<file path="config.mk">
export PLATFORM = asap7
export DESIGN_NAME = mem_access_unit
export DESIGN_NICKNAME = d
export VERILOG_FILES = /design/src/rtl/mem_access_pkg.sv /design/src/rtl/mem_addr_check.sv /design/src/rtl/mem_access_unit.sv
export SDC_FILE = /design/constraint.sdc
export NUM_CORES = 1
export LEC_CHECK = 0
export ABC_AREA = 1
export ABC_CLOCK_PERIOD_IN_PS = 470
export BUFFER_PORTS_ARGS = -buffer_cell BUFx2_ASAP7_75t_R
export CAP_MARGIN = 20
export CORE_MARGIN = 1.2
export CORE_UTILIZATION = 57
export CORNER = BC
export CTS_CLUSTER_DIAMETER = 5
export DETAILED_ROUTE_END_ITERATION = 8
export MAX_ROUTING_LAYER = M5
export PLACE_DENSITY_LB_ADDON = 0.1
export SYNTH_ARGS = -nofsm -noshare
export SYNTH_HDL_FRONTEND = slang
export SYNTH_HIERARCHICAL = 1
export SYNTH_MINIMUM_KEEP_SIZE = 0
export SYNTH_SLANG_ARGS = --single-unit
</file>
<file path="constraint.sdc">
# times in ps, capacitances in fF
create_clock -name clk -period 470 [get_ports clk]
set_clock_uncertainty 10 [all_clocks]
set_input_delay 47 -clock clk [delete_from_list [all_inputs] [get_ports clk]]
set_output_delay 47 -clock clk [all_outputs]
set_load 2 [all_outputs]
</file>
<file path="src/rtl/mem_access_pkg.sv">
// Shared state type and constants for the load/store access unit.
package mem_access_pkg;

    typedef enum logic [1:0] {IDLE, ACCESS, RESP} state_t;

    localparam int WORD_SHIFT = 3;
    localparam int WAIT_W     = 4;

endpackage

</file>
<file path="src/rtl/mem_addr_check.sv">
// Effective-address computation with alignment and range fault detection.
module mem_addr_check
    import mem_access_pkg::*;
#(
    parameter int DEPTH = 256
) (
    input  logic [63:0] base,
    input  logic [8:0]  offset,
    output logic [63:0] index,
    output logic        fault
);

    logic [63:0] ea;

    // ea wraps modulo 2^64, so a negative offset below zero lands far out of range
    always_comb begin
        ea    = base + {{55{offset[8]}}, offset};
        index = ea >> WORD_SHIFT;
        fault = (ea[WORD_SHIFT-1:0] != '0) || (index >= 64'(DEPTH));
    end

endmodule

</file>
<file path="src/rtl/mem_access_unit.sv">
// Load/store initiator: accepts one request, strobes the data memory, and
// returns load data or a fault over a valid/ready response channel.
module mem_access_unit
    import mem_access_pkg::*;
#(
    parameter int DEPTH       = 256,
    parameter int WAIT_CYCLES = 1
) (
    input  logic        clk,
    input  logic        rst,
    input  logic        req_valid,
    output logic        req_ready,
    input  logic        req_write,
    input  logic [63:0] req_base,
    input  logic [8:0]  req_offset,
    input  logic [63:0] req_wdata,
    output logic        resp_valid,
    input  logic        resp_ready,
    output logic [63:0] resp_rdata,
    output logic        resp_fault,
    output logic [63:0] mem_adr,
    output logic [63:0] mem_datain,
    output logic        mem_w,
    output logic        mem_r,
    input  logic [63:0] mem_dataout
);

    state_t            state;
    logic [WAIT_W-1:0] cnt;
    logic              is_write;
    logic [63:0]       index;
    logic              fault;

    mem_addr_check #(.DEPTH(DEPTH)) u_check (
        .base   (req_base),
        .offset (req_offset),
        .index  (index),
        .fault  (fault)
    );

    // mem_adr/mem_datain double as the latched request fields while in ACCESS
    always_ff @(posedge clk) begin
        if (rst) begin
            state      <= IDLE;
            cnt        <= '0;
            is_write   <= 1'b0;
            req_ready  <= 1'b0;
            resp_valid <= 1'b0;
            resp_rdata <= '0;
            resp_fault <= 1'b0;
            mem_adr    <= '0;
            mem_datain <= '0;
            mem_w      <= 1'b0;
            mem_r      <= 1'b0;
        end else begin
            case (state)
                IDLE: begin
                    req_ready <= 1'b1;
                    if (req_valid && req_ready) begin
                        req_ready  <= 1'b0;
                        resp_rdata <= '0;
                        if (fault) begin
                            state      <= RESP;
                            resp_valid <= 1'b1;
                            resp_fault <= 1'b1;
                        end else begin
                            state      <= ACCESS;
                            is_write   <= req_write;
                            cnt        <= WAIT_W'(WAIT_CYCLES);
                            mem_adr    <= index;
                            mem_datain <= req_write ? req_wdata : '0;
                            mem_w      <= req_write;
                            mem_r      <= !req_write;
                            resp_fault <= 1'b0;
                        end
                    end
                end
                ACCESS: begin
                    if (!is_write && cnt != '0) begin
                        cnt <= cnt - 1'b1;
                    end else begin
                        if (!is_write) begin
                            resp_rdata <= mem_dataout;
                        end
                        state      <= RESP;
                        resp_valid <= 1'b1;
                        mem_adr    <= '0;
                        mem_datain <= '0;
                        mem_w      <= 1'b0;
                        mem_r      <= 1'b0;
                    end
                end
                RESP: begin
                    if (resp_ready) begin
                        state      <= IDLE;
                        req_ready  <= 1'b1;
                        resp_valid <= 1'b0;
                        resp_rdata <= '0;
                        resp_fault <= 1'b0;
                    end
                end
                default: state <= IDLE;
            endcase
        end
    end

endmodule

</file>
==> results.cfg, run 1 <==
[cells_and_area]
drive_gt1_share_pct = 38.6
n_antenna_cell = 0
fin_nets = 2976
fin_area_um2 = 303
syn_to_final_growth_pct = 20.6

[clocking]
cts_hold_buf = 194
cts-root-buf = BUFx4
cts_buffers = 25
cts_tree = done
cts_resized = 0
cts_setup_buffers = 0
clk_pin_slew_ps = 12
clock_latency_ps = 71
cts.sinks = 204
htree_levels = 1
clock_path_buffers = 3

[status]
status = completed

[timing]
slew_viol_final = 0
max_freq_mhz = 2390
rsz0062_at_grt = false
maxSlewHeadroom_pct = 50.2
finalSetupViolCount = 0
fin_crit_ps = 418
hold_violations = 0
period_share_pct = 89.0
worst_slew_pin_slew_ps = 159

[global_route]
grt_pass1_wl_um = 9900
grt.overflow.total = 0
grt_use_total_pct = 17.9
grt_pass1_vias = 18700
grt_max_degree = 65

[worst_setup_path]
end_kind = flip-flop
critical_path_class = primary input to flip-flop
crit_path_start_kind = primary input
worst-endpoint-arrival_ps = 463
cp_max_fo = 35
r2r_slack_ps = 170
required_ps = 515

[floorplanning]
dieHeight_um = 23.4
rows = 77
die_w_um = 23.4
core_um2 = 434
initial_core_util_pct = 57.8
fp.dieArea_um2 = 547
io_pins = 403

[placement]
hpwl_um = 5320
gp_congestion = 0.639
placed_cell_area_um2 = 283
io_buffers = 402

[power_and_ir_drop]
combPwrFrac_pct = 38.9
power.density_mw_per_mm2 = 6790
leakage_nw = 202
p_total_mw = 2.06
p_int_mw = 1.35
pwr-share-clk_pct = 26.3
ir_drop_v = 0.00410
p_switching_mw = 0.707
swShare_pct = 34.4
power.share.sequential_pct = 34.8

[synth]
synthFlopType = DFFHQNx1
synth.distinct_cells = 35
netlist_instances = 2153
syn_area_um2 = 251
yosysSeqAreaShare_pct = 23.7
synth_seq_cells = 204
postSynthAreaPerCell_um2 = 0.117
yosysWarnings = 33
synthArstFlopShare_pct = 0

[drt]
dr.pass1.iters = 6
antenna_left = 0
viasPerCell = 6.79
first_iter_violations = 379
vias = 19900
drcViolationCount = 0
drt_wl_total_um = 6480
wire_per_inst_um = 2.21

[run]
cap_viol_max_count = 0

[worst_hold_path]
hp-class = primary input to flip-flop
through the flow:
stage	hold slack (ps)	setup slack [ps]	utilization, %	std cells	setup TNS [ps]
2_1_floorplan	34.4	44.4	-	2155	0
3_3_place_gp	33.1	-2.51	65.0	2702	-5.89
3_5_place_dp	33.9	-6.20	65.0	2702	-202
4_1_cts	0.427	69.4	69.6	2935	0
5_1_grt	0.136	42.9	69.7	2936	0
6_report	3.53	51.6	69.7	2936	0
synth_stat cells, drive strengths merged, types with 41 or more instances:
cell type    n  area, µm²
AND3        74       6.47
DFFHQN     204       59.5
NOR2       368       34.1
AOI21      122       14.2
XOR2       105       16.8
OAI21      202       23.6
AND2        96       8.63
INV        383       17.0
BUF         96       11.3
XNOR2       41       6.68
NAND2      201       19.2
AOI22      126       18.4
AO21        54       4.72
worst max-delay path: stages:
cell	delay, ps
BUFx3	16
BUFx6f	25
XOR2x2	40
NAND2x1	19
NOR2x1	18
NAND2x1	22
NOR2x1	20
NAND2x1	13
INVx1	9
OAI21x1	7
NAND2x1	10
XOR2x2	22
NAND2x1	9
NOR2x1	11
NAND2x1	13
NOR2x1	12
NAND2x2	15
AO21x1	17
NOR2x1	13
NAND2x2	12
BUFx6f	18
BUFx6f	22
AOI22x1	10
NOR2x1	11
layout make-up:
type	instances	area, µm²
Clock inverter	4	0.350
Multi-Input combinational cell	1469	163
Sequential cell	204	59.5
Tie cell	3	0.131
Fill cell	2387	132
Timing Repair Buffer	684	52.5
Clock buffer	35	5.50
Tap cell	154	4.49
Inverter	383	17.0
routing by layer:
| metal | vias to the layer above | wire length, µm | GRT usage (%) | share of wire (%) |
|---|---|---|---|---|
| M1 | 7997 | - | - | - |
| M2 | 10500 | 2480 | 31.1 | 38 |
| M3 | 1119 | 3180 | 29.1 | 49 |
| M4 | 271 | 517 | 2.61 | 8.0 |
| M5 | 0 | 298 | 3.76 | 4.6 |
| M6 | 0 | 0 | - | 0 |
| M7 | - | 0 | - | 0 |
sequential cells by signal, indices dropped and copies added (netlist names):
name        cells
mem_w           1
cnt             4
is_write        1
resp_fault      1
mem_datain     64
state           2
mem_r           1
mem_adr        64
req_ready       1
resp_valid      1
resp_rdata     64
placed cells by master (no fill, tap or decap), types with 3 or more instances in the layout:
cell type  instances
OAI21x1          202
AND3x1            74
INVx2              9
AOI21x1          122
INVx1            371
NAND3x1           22
AO21x1            54
DFFHQNx1         204
AOI22x1          126
AND2x2            92
BUFx3             66
NOR3x1            11
OR2x2              6
NAND2x1          173
XOR2x2           105
BUFx4              4
OA21x2            34
NAND2x2           28
NOR2x2            33
XNOR2x2           34
BUFx2            601
INVx3              4
XNOR2x1            7
TIELOx1            3
NOR2x1           335
AND2x4             4
BUFx8             22
BUFx6f            22
kinds of logic (layout without fill, tap and decap cells):
group / count (synthesis) / count (layout) / synth area share [%]
AO/OA/AOI/OAI: 542 / 542 / 25.9
AND/OR/NAND/NOR: 781 / 781 / 29.8
buffers and inverters: 479 / 1106 / 11.3
flip-flops: 204 / 204 / 23.7
XOR/XNOR: 146 / 146 / 9.37
other: 1 / 3 / 0.0174
final timing paths:
kind | cells past startpoint | to | from
min reg2reg | 3 | resp_rdata[55] | resp_rdata[55]
max reg2reg | 8 | state[1] | state[0]
max | 24 | mem_datain[6] | req_offset[8]
min | 4 | resp_valid | resp_ready
power groups by stage:
| stage | registers, mW | clock network (mW) | logic [mW] |
|---|---|---|---|
| 2_1_floorplan | 0.733 | 0 | 0.613 |
| 3_3_place_gp | 0.735 | 0 | 0.754 |
| 3_5_place_dp | 0.736 | 0 | 0.758 |
| 4_1_cts | 0.716 | 0.547 | 0.795 |
| 5_1_grt | 0.717 | 0.564 | 0.829 |
| 6_report | 0.716 | 0.541 | 0.800 |
Power figures use the tool's default switching activity.
==> run 2: changes to the inputs <==
--- a/config.mk
+++ b/config.mk
@@ -5,12 +5,11 @@
 export SDC_FILE = /design/constraint.sdc
 export NUM_CORES = 1
 export LEC_CHECK = 0
-export ABC_AREA = 1
 export ABC_CLOCK_PERIOD_IN_PS = 470
 export BUFFER_PORTS_ARGS = -buffer_cell BUFx2_ASAP7_75t_R
 export CAP_MARGIN = 20
 export CORE_MARGIN = 1.2
-export CORE_UTILIZATION = 57
+export CORE_UTILIZATION = 56
 export CORNER = BC
 export CTS_CLUSTER_DIAMETER = 5
 export DETAILED_ROUTE_END_ITERATION = 8
==> run 2 against run 1 <==
Final cell count is 4.5% lower. Critical path depth fell by 5. Setup slack got worse by 34 ps. Clock-buffer cell count increased by 3. Combinational power decreased by 34%. Fmax shrank 7.5%. Highest routed layer unchanged. Worst hold slack got worse by 0.86 ps. Largest cell class unchanged.
==> results.cfg, run 2 <==
[status]
status = completed

[clocking]
cts_hold_buf = 285
clk_pin_slew_ps = 14
clock_path_buffers = 3
htree_levels = 1
cts_buffers = 24
cts_tree = done
cts.sinks = 204
clock_latency_ps = 72
cts_setup_buffers = 0
cts_resized = 0
cts-root-buf = BUFx4

[cells_and_area]
syn_to_final_growth_pct = 36.3
final_cell_mix = BUFx2, INVx1, BUFx3
fin_nets = 2852
final_common_cell = BUFx2
fillers = 1738
top_regs = mem_adr x64, mem_datain x64, resp_rdata x64
n_antenna_cell = 0
drive_gt1_share_pct = 51.5
post-route-util_pct = 77.3

[global_route]
grt_pass1_wl_um = 10000
grt_max_degree = 73
grt_use_total_pct = 20.6
grt_pass1_vias = 18900
grt.overflow.total = 0

[worst_hold_path]
hp-class = primary input to flip-flop
min_to = resp_rdata[61]
whs_path_depth = 4
holdCritStartpoint = mem_dataout[61]

[worst_setup_path]
crit_path_start_kind = primary input
worst-endpoint-arrival_ps = 499
required_ps = 517
rr_worst_depth = 5
timing.rr.end = resp_rdata[55]
worst_path_largest_cell_delay_ps = 40
path_buf_inv = 5
r2r_start = state[0]
cp_max_fo = 18
r2r_slack_ps = 160
slowest_stage = OR5x2
end_kind = flip-flop
cp_top_family = simple AND/OR/NAND/NOR gates
critical_path_class = primary input to flip-flop
crit_chain = BUFx3, INVx3, BUFx6f, BUFx3, AND4x1, AO21x1, OA21x2, AND3x1, AO221x1, AO21x1, XNOR2x2, OR5x1, OR4x1, OR3x1, OR4x1, OR5x2, OR2x2, BUFx6f, OAI22x1

[synth]
yosysMostFrequentCell = INVx1
yosys-top-cells-count = INVx1, DFFHQNx1, OAI22x1, BUFx2, NOR2x1
synth_top_cell_area_share_pct = 27.6
synth_top_area_cell = DFFHQNx1
yosysSeqAreaShare_pct = 27.6
yosysWarnings = 33
netlist_instances = 1768
synth_comb_area_leader = compound AO/OA/AOI/OAI gates
synth.distinct_cells = 43
synth_xor_area_share_pct = 9.39
syn_area_um2 = 216
synthArstFlopShare_pct = 0
postSynthAreaPerCell_um2 = 0.122
synth-simple-area-share_pct = 21.6
synth_compound_area_share_pct = 26.9
yosys-top-cells-area = DFFHQNx1, OAI22x1, INVx1
synth-adder-area-share_pct = 0.183
synth_seq_cells = 204
synthFlopType = DFFHQNx1

[drt]
vias = 20300
dr.pass1.iters = 4
drt_wl_total_um = 6760
first_iter_violations = 448
drt-m2-wl_um = 2230
drcViolationCount = 0
viasPerCell = 7.25
antenna_left = 0
wl_m3_um = 3420
wire_per_inst_um = 2.41
wl_m4_um = 825

[timing]
fin_crit_ps = 452
period_share_pct = 96.3
slew_viol_final = 0
maxSlewHeadroom_pct = 17.0
finalSetupViolCount = 0
worst_slew_pin_slew_ps = 266
rsz0062_at_grt = false
fin_ws_ps = 17.6
max_freq_mhz = 2210
hold_violations = 0

[floorplanning]
fp.dieArea_um2 = 485
rows = 72
die_w_um = 22.0
dieHeight_um = 22.0
initial_core_util_pct = 56.7
io_pins = 403
core_um2 = 380

[power_and_ir_drop]
combPwrFrac_pct = 29.5
p_int_mw = 1.29
swShare_pct = 27.9
power.share.sequential_pct = 36.7
ir_drop_v = 0.00411
power.density_mw_per_mm2 = 6100
leakage_nw = 190
p_switching_mw = 0.500
pwr-share-clk_pct = 33.8

[run]
cap_viol_max_count = 0

[placement]
hpwl_um = 4640
gp_congestion = 0.703
io_buffers = 402
pre_cts_slack_ps = -43.0
[run 2: cell types whose count changed in the layout (fill, tap and decap cells not counted), sizes merged, moves of 70 or more]
cell | previous run | this run
AND5 | 0 | 75
NOR2 | 368 | 102
OAI21 | 202 | 19
AOI22 | 126 | 3
AOI21 | 122 | 10
OAI22 | 0 | 131
BUF | 719 | 1045
NAND2 | 201 | 47
AO31 | 1 | 71
[run 2: how the worst max path moves through the flow]
stage,startpoint,to,cells after the start
after floorplan,req_base[14],mem_datain[18],19
after global placement,req_offset[8],mem_datain[28],19
after detailed placement,req_offset[8],mem_datain[32],19
after CTS,req_offset[8],mem_datain[18],19
after global routing,req_offset[8],mem_datain[2],19
final,req_offset[8],mem_datain[2],19
[run 2: cell type report]
cell class,count,area [µm²],area share [%]
Multi-Input combinational cell,1004,125,42.6
Timing Repair Buffer,1007,80.3,27.3
Sequential cell,204,59.5,20.2
Inverter,402,17.7,6.02
Clock buffer,38,6.36,2.16
Tap cell,144,4.20,1.43
Clock inverter,3,0.321,0.109
Tie cell,3,0.131,0.0447
[run 2: power by group through the flow]
stage	clock network, mW	registers (mW)	logic [mW]
2_1_floorplan	0	0.679	0.315
3_3_place_gp	0	0.680	0.462
3_5_place_dp	0	0.680	0.464
4_1_cts	0.602	0.659	0.517
5_1_grt	0.624	0.658	0.545
6_report	0.605	0.658	0.528
[run 2: stage by stage]
stage / hold WS (ps) / std cells / cell area, µm² / setup TNS [ps] / power, mW
finish: 2.66 / 2805 / 294 / 0 / 1.79
global route: -0.149 / 2805 / 294 / 0 / 1.83
CTS: 0.0138 / 2787 / 293 / 0 / 1.78
detailed placement: 25.3 / 2461 / 265 / -5340 / 1.14
global placement: 25.2 / 2461 / 265 / -4950 / 1.14
floorplan: 24.3 / 1770 / 217 / -1071 / 0.994
[run 2: per-layer routing]
metal	vias to the layer above	global-route usage, %	share of wire (%)
M5	0	3.59	4.2
M2	10600	34.3	33
M1	7788	-	-
M3	1675	34.6	51
M6	0	-	0
M7	-	-	0
M4	305	3.91	12
[run 2: kinds of logic (layout without fill, tap and decap cells)]
| group | count (synthesis) | after routing |
|---|---|---|
| buffers and inverters | 559 | 1450 |
| AOI/OAI and AO/OA | 399 | 399 |
| xor gates and xnor gates | 126 | 126 |
| DFF | 204 | 204 |
| and+or+nand+nor | 476 | 476 |
| adders and majority gates | 3 | 3 |
| other | 1 | 3 |
[run 2: worst register-to-register path, stage by stage, from the launching register on]
cell and delay, ps:
DFFHQNx1 58, INVx2 19, BUFx3 49, AO21x2 74, BUFx3 54, AO31x2 37
==> run 3: changes to the inputs <==
--- a/config.mk
+++ b/config.mk
@@ -9,7 +9,7 @@
 export BUFFER_PORTS_ARGS = -buffer_cell BUFx2_ASAP7_75t_R
 export CAP_MARGIN = 20
 export CORE_MARGIN = 1.2
-export CORE_UTILIZATION = 56
+export CORE_UTILIZATION = 45
 export CORNER = BC
 export CTS_CLUSTER_DIAMETER = 5
 export DETAILED_ROUTE_END_ITERATION = 8
==> run 3 against run 2 <==
Die area increased by 22%. Sequential cell count is the same. Sequential share of layout area grew 0.11 points. Clock power rose by 35%. Critical path type unchanged. Largest cell class unchanged. Largest power group is now clock. Utilization decreased by 15 points. Design area is 0.56% lower.
==> results.cfg, run 3 (synthesis gave the netlist of run 2 again) <==
[worst_setup_path]
end_kind = flip-flop
slowest_stage = OR5x2
worst_path_largest_cell_delay_ps = 41
r2r_slack_ps = 177
path_buf_inv = 6
worst-endpoint-arrival_ps = 500
worst-path-stages = 18
required_ps = 513
rr_worst_depth = 5
critical_path_class = primary input to flip-flop
crit_path_start_kind = primary input
cp_top_family = simple AND/OR/NAND/NOR gates
cp_max_fo = 29
crit_chain = BUFx3, BUFx6f, BUFx6f, BUFx3, AO21x1, AND2x2, AND3x1, AO221x1, AO21x1, XNOR2x2, OR5x1, OR4x1, OR3x1, OR4x1, OR5x2, BUFx3, BUFx6f, OAI22x1

[timing]
period_share_pct = 97.3
finalSetupViolCount = 0
max_freq_mhz = 2190
slew_viol_final = 0
maxSlewHeadroom_pct = 43.0
worst_slew_pin_slew_ps = 182
fin_crit_ps = 457
rsz0062_at_grt = false
hold_violations = 0

[status]
status = completed

[floorplanning]
io_pins = 403
rows = 80
fp.dieArea_um2 = 590
dieHeight_um = 24.3
core_um2 = 471
die_w_um = 24.3
initial_core_util_pct = 45.7

[worst_hold_path]
hp-class = primary input to flip-flop
whs_path_depth = 5

[power_and_ir_drop]
ir_drop_v = 0.00643
p_switching_mw = 0.566
power.density_mw_per_mm2 = 6800
p_int_mw = 1.42
combPwrFrac_pct = 25.5
leakage_nw = 190
pwr-share-clk_pct = 41.2
swShare_pct = 28.5
p_total_mw = 1.99
power.share.sequential_pct = 33.2

[global_route]
grt_max_degree = 73
grt.overflow.total = 0
grt_pass1_wl_um = 9450
grt_use_total_pct = 15.8
grt_pass1_vias = 17800

[drt]
wire_per_inst_um = 2.28
antenna_left = 0
viasPerCell = 7.00
dr.pass1.iters = 4
vias = 19100
drcViolationCount = 0
drt_wl_total_um = 6230
first_iter_violations = 356

[cells_and_area]
final_common_cell = BUFx2
post-route-util_pct = 62.0
drive_gt1_share_pct = 49.7
final_cell_mix = BUFx2, INVx1, BUFx3
fin_nets = 2756
syn_to_final_growth_pct = 35.6
top_regs = mem_adr x64, mem_datain x64, resp_rdata x64
fin_area_um2 = 292
n_antenna_cell = 0

[clocking]
cts_resized = 0
clock_latency_ps = 66
cts-root-buf = BUFx8
cts_buffers = 22
htree_levels = 1
cts.sinks = 204
cts_hold_buf = 195
cts_tree = done
clk_pin_slew_ps = 16
cts_setup_buffers = 0
clock_path_buffers = 3

[placement]
hpwl_um = 4860
placed_cell_area_um2 = 267
gp_congestion = 0.638
io_buffers = 402

[run]
cap_viol_max_count = 0
==> run 3: cell count changes in the layout (fill, tap and decap cells not counted), moves of 2 or more <==
cell,previous run,this run
BUFx16f,0,20
BUFx6f,43,47
BUFx3,260,270
CKINVDCx9p33,0,2
BUFx8,21,3
CKINVDCx5p33,0,4
BUFx4,3,0
CKINVDCx6p67,0,2
BUFx2,707,598
BUFx4f,7,0
INVx5,1,3
==> run 3: path summary, 6_finish.rpt <==
path | start | end
setup / recovery | req_offset[8] | mem_adr[46]
hold / removal | req_wdata[48] | mem_datain[48]
setup reg to reg | state[0] | resp_rdata[60]
hold reg to reg | mem_datain[56] | mem_datain[56]
==> run 3: through the flow <==
step / std cells / setup TNS, ps / hold slack (ps) / worst slack (ps)
2_1_floorplan: 1770 / -1071 / 24.3 / -14.3
3_3_place_gp: 2491 / -5504 / 25.1 / -46.9
3_5_place_dp: 2491 / -5585 / 25.2 / -46.8
4_1_cts: 2725 / 0 / 0.711 / 19.1
5_1_grt: 2725 / 0 / 0.804 / 1.15
6_report: 2725 / 0 / 1.32 / 12.6
==> run 3: worst register-to-register path, delay by kind of cell (launching register included) <==
kind / cells / stage delay, ps
buf+inv: 3 / 111
flops: 1 / 56
compound gates: 2 / 105
==> run 3: power by group through the flow <==
stage / clock network [mW] / logic (mW) / registers [mW]
after floorplan: 0 / 0.315 / 0.679
after detailed placement: 0 / 0.468 / 0.680
after global routing: 0.847 / 0.526 / 0.659
final: 0.819 / 0.507 / 0.660
after global placement: 0 / 0.468 / 0.680
after CTS: 0.826 / 0.506 / 0.661
==> run 3: routing by layer <==
metal	GRT usage, %	routed length, µm	vias to the layer above
M1	-	-	7594
M2	28.6	2400	10100
M3	24.6	2940	1205
M4	2.83	631	234
M5	2.85	254	0
M6	-	0	0
M7	-	0	-
==> run 3: area by class of cell <==
type	instances	area, µm²
inverter	402	17.7
timing repair buffer	913	73.9
multi-input combinational	1004	125
sequential	204	59.5
clock buffer	27	7.76
tap	160	4.67
clock inverter	12	3.22
fill	2432	179
tie	3	0.131
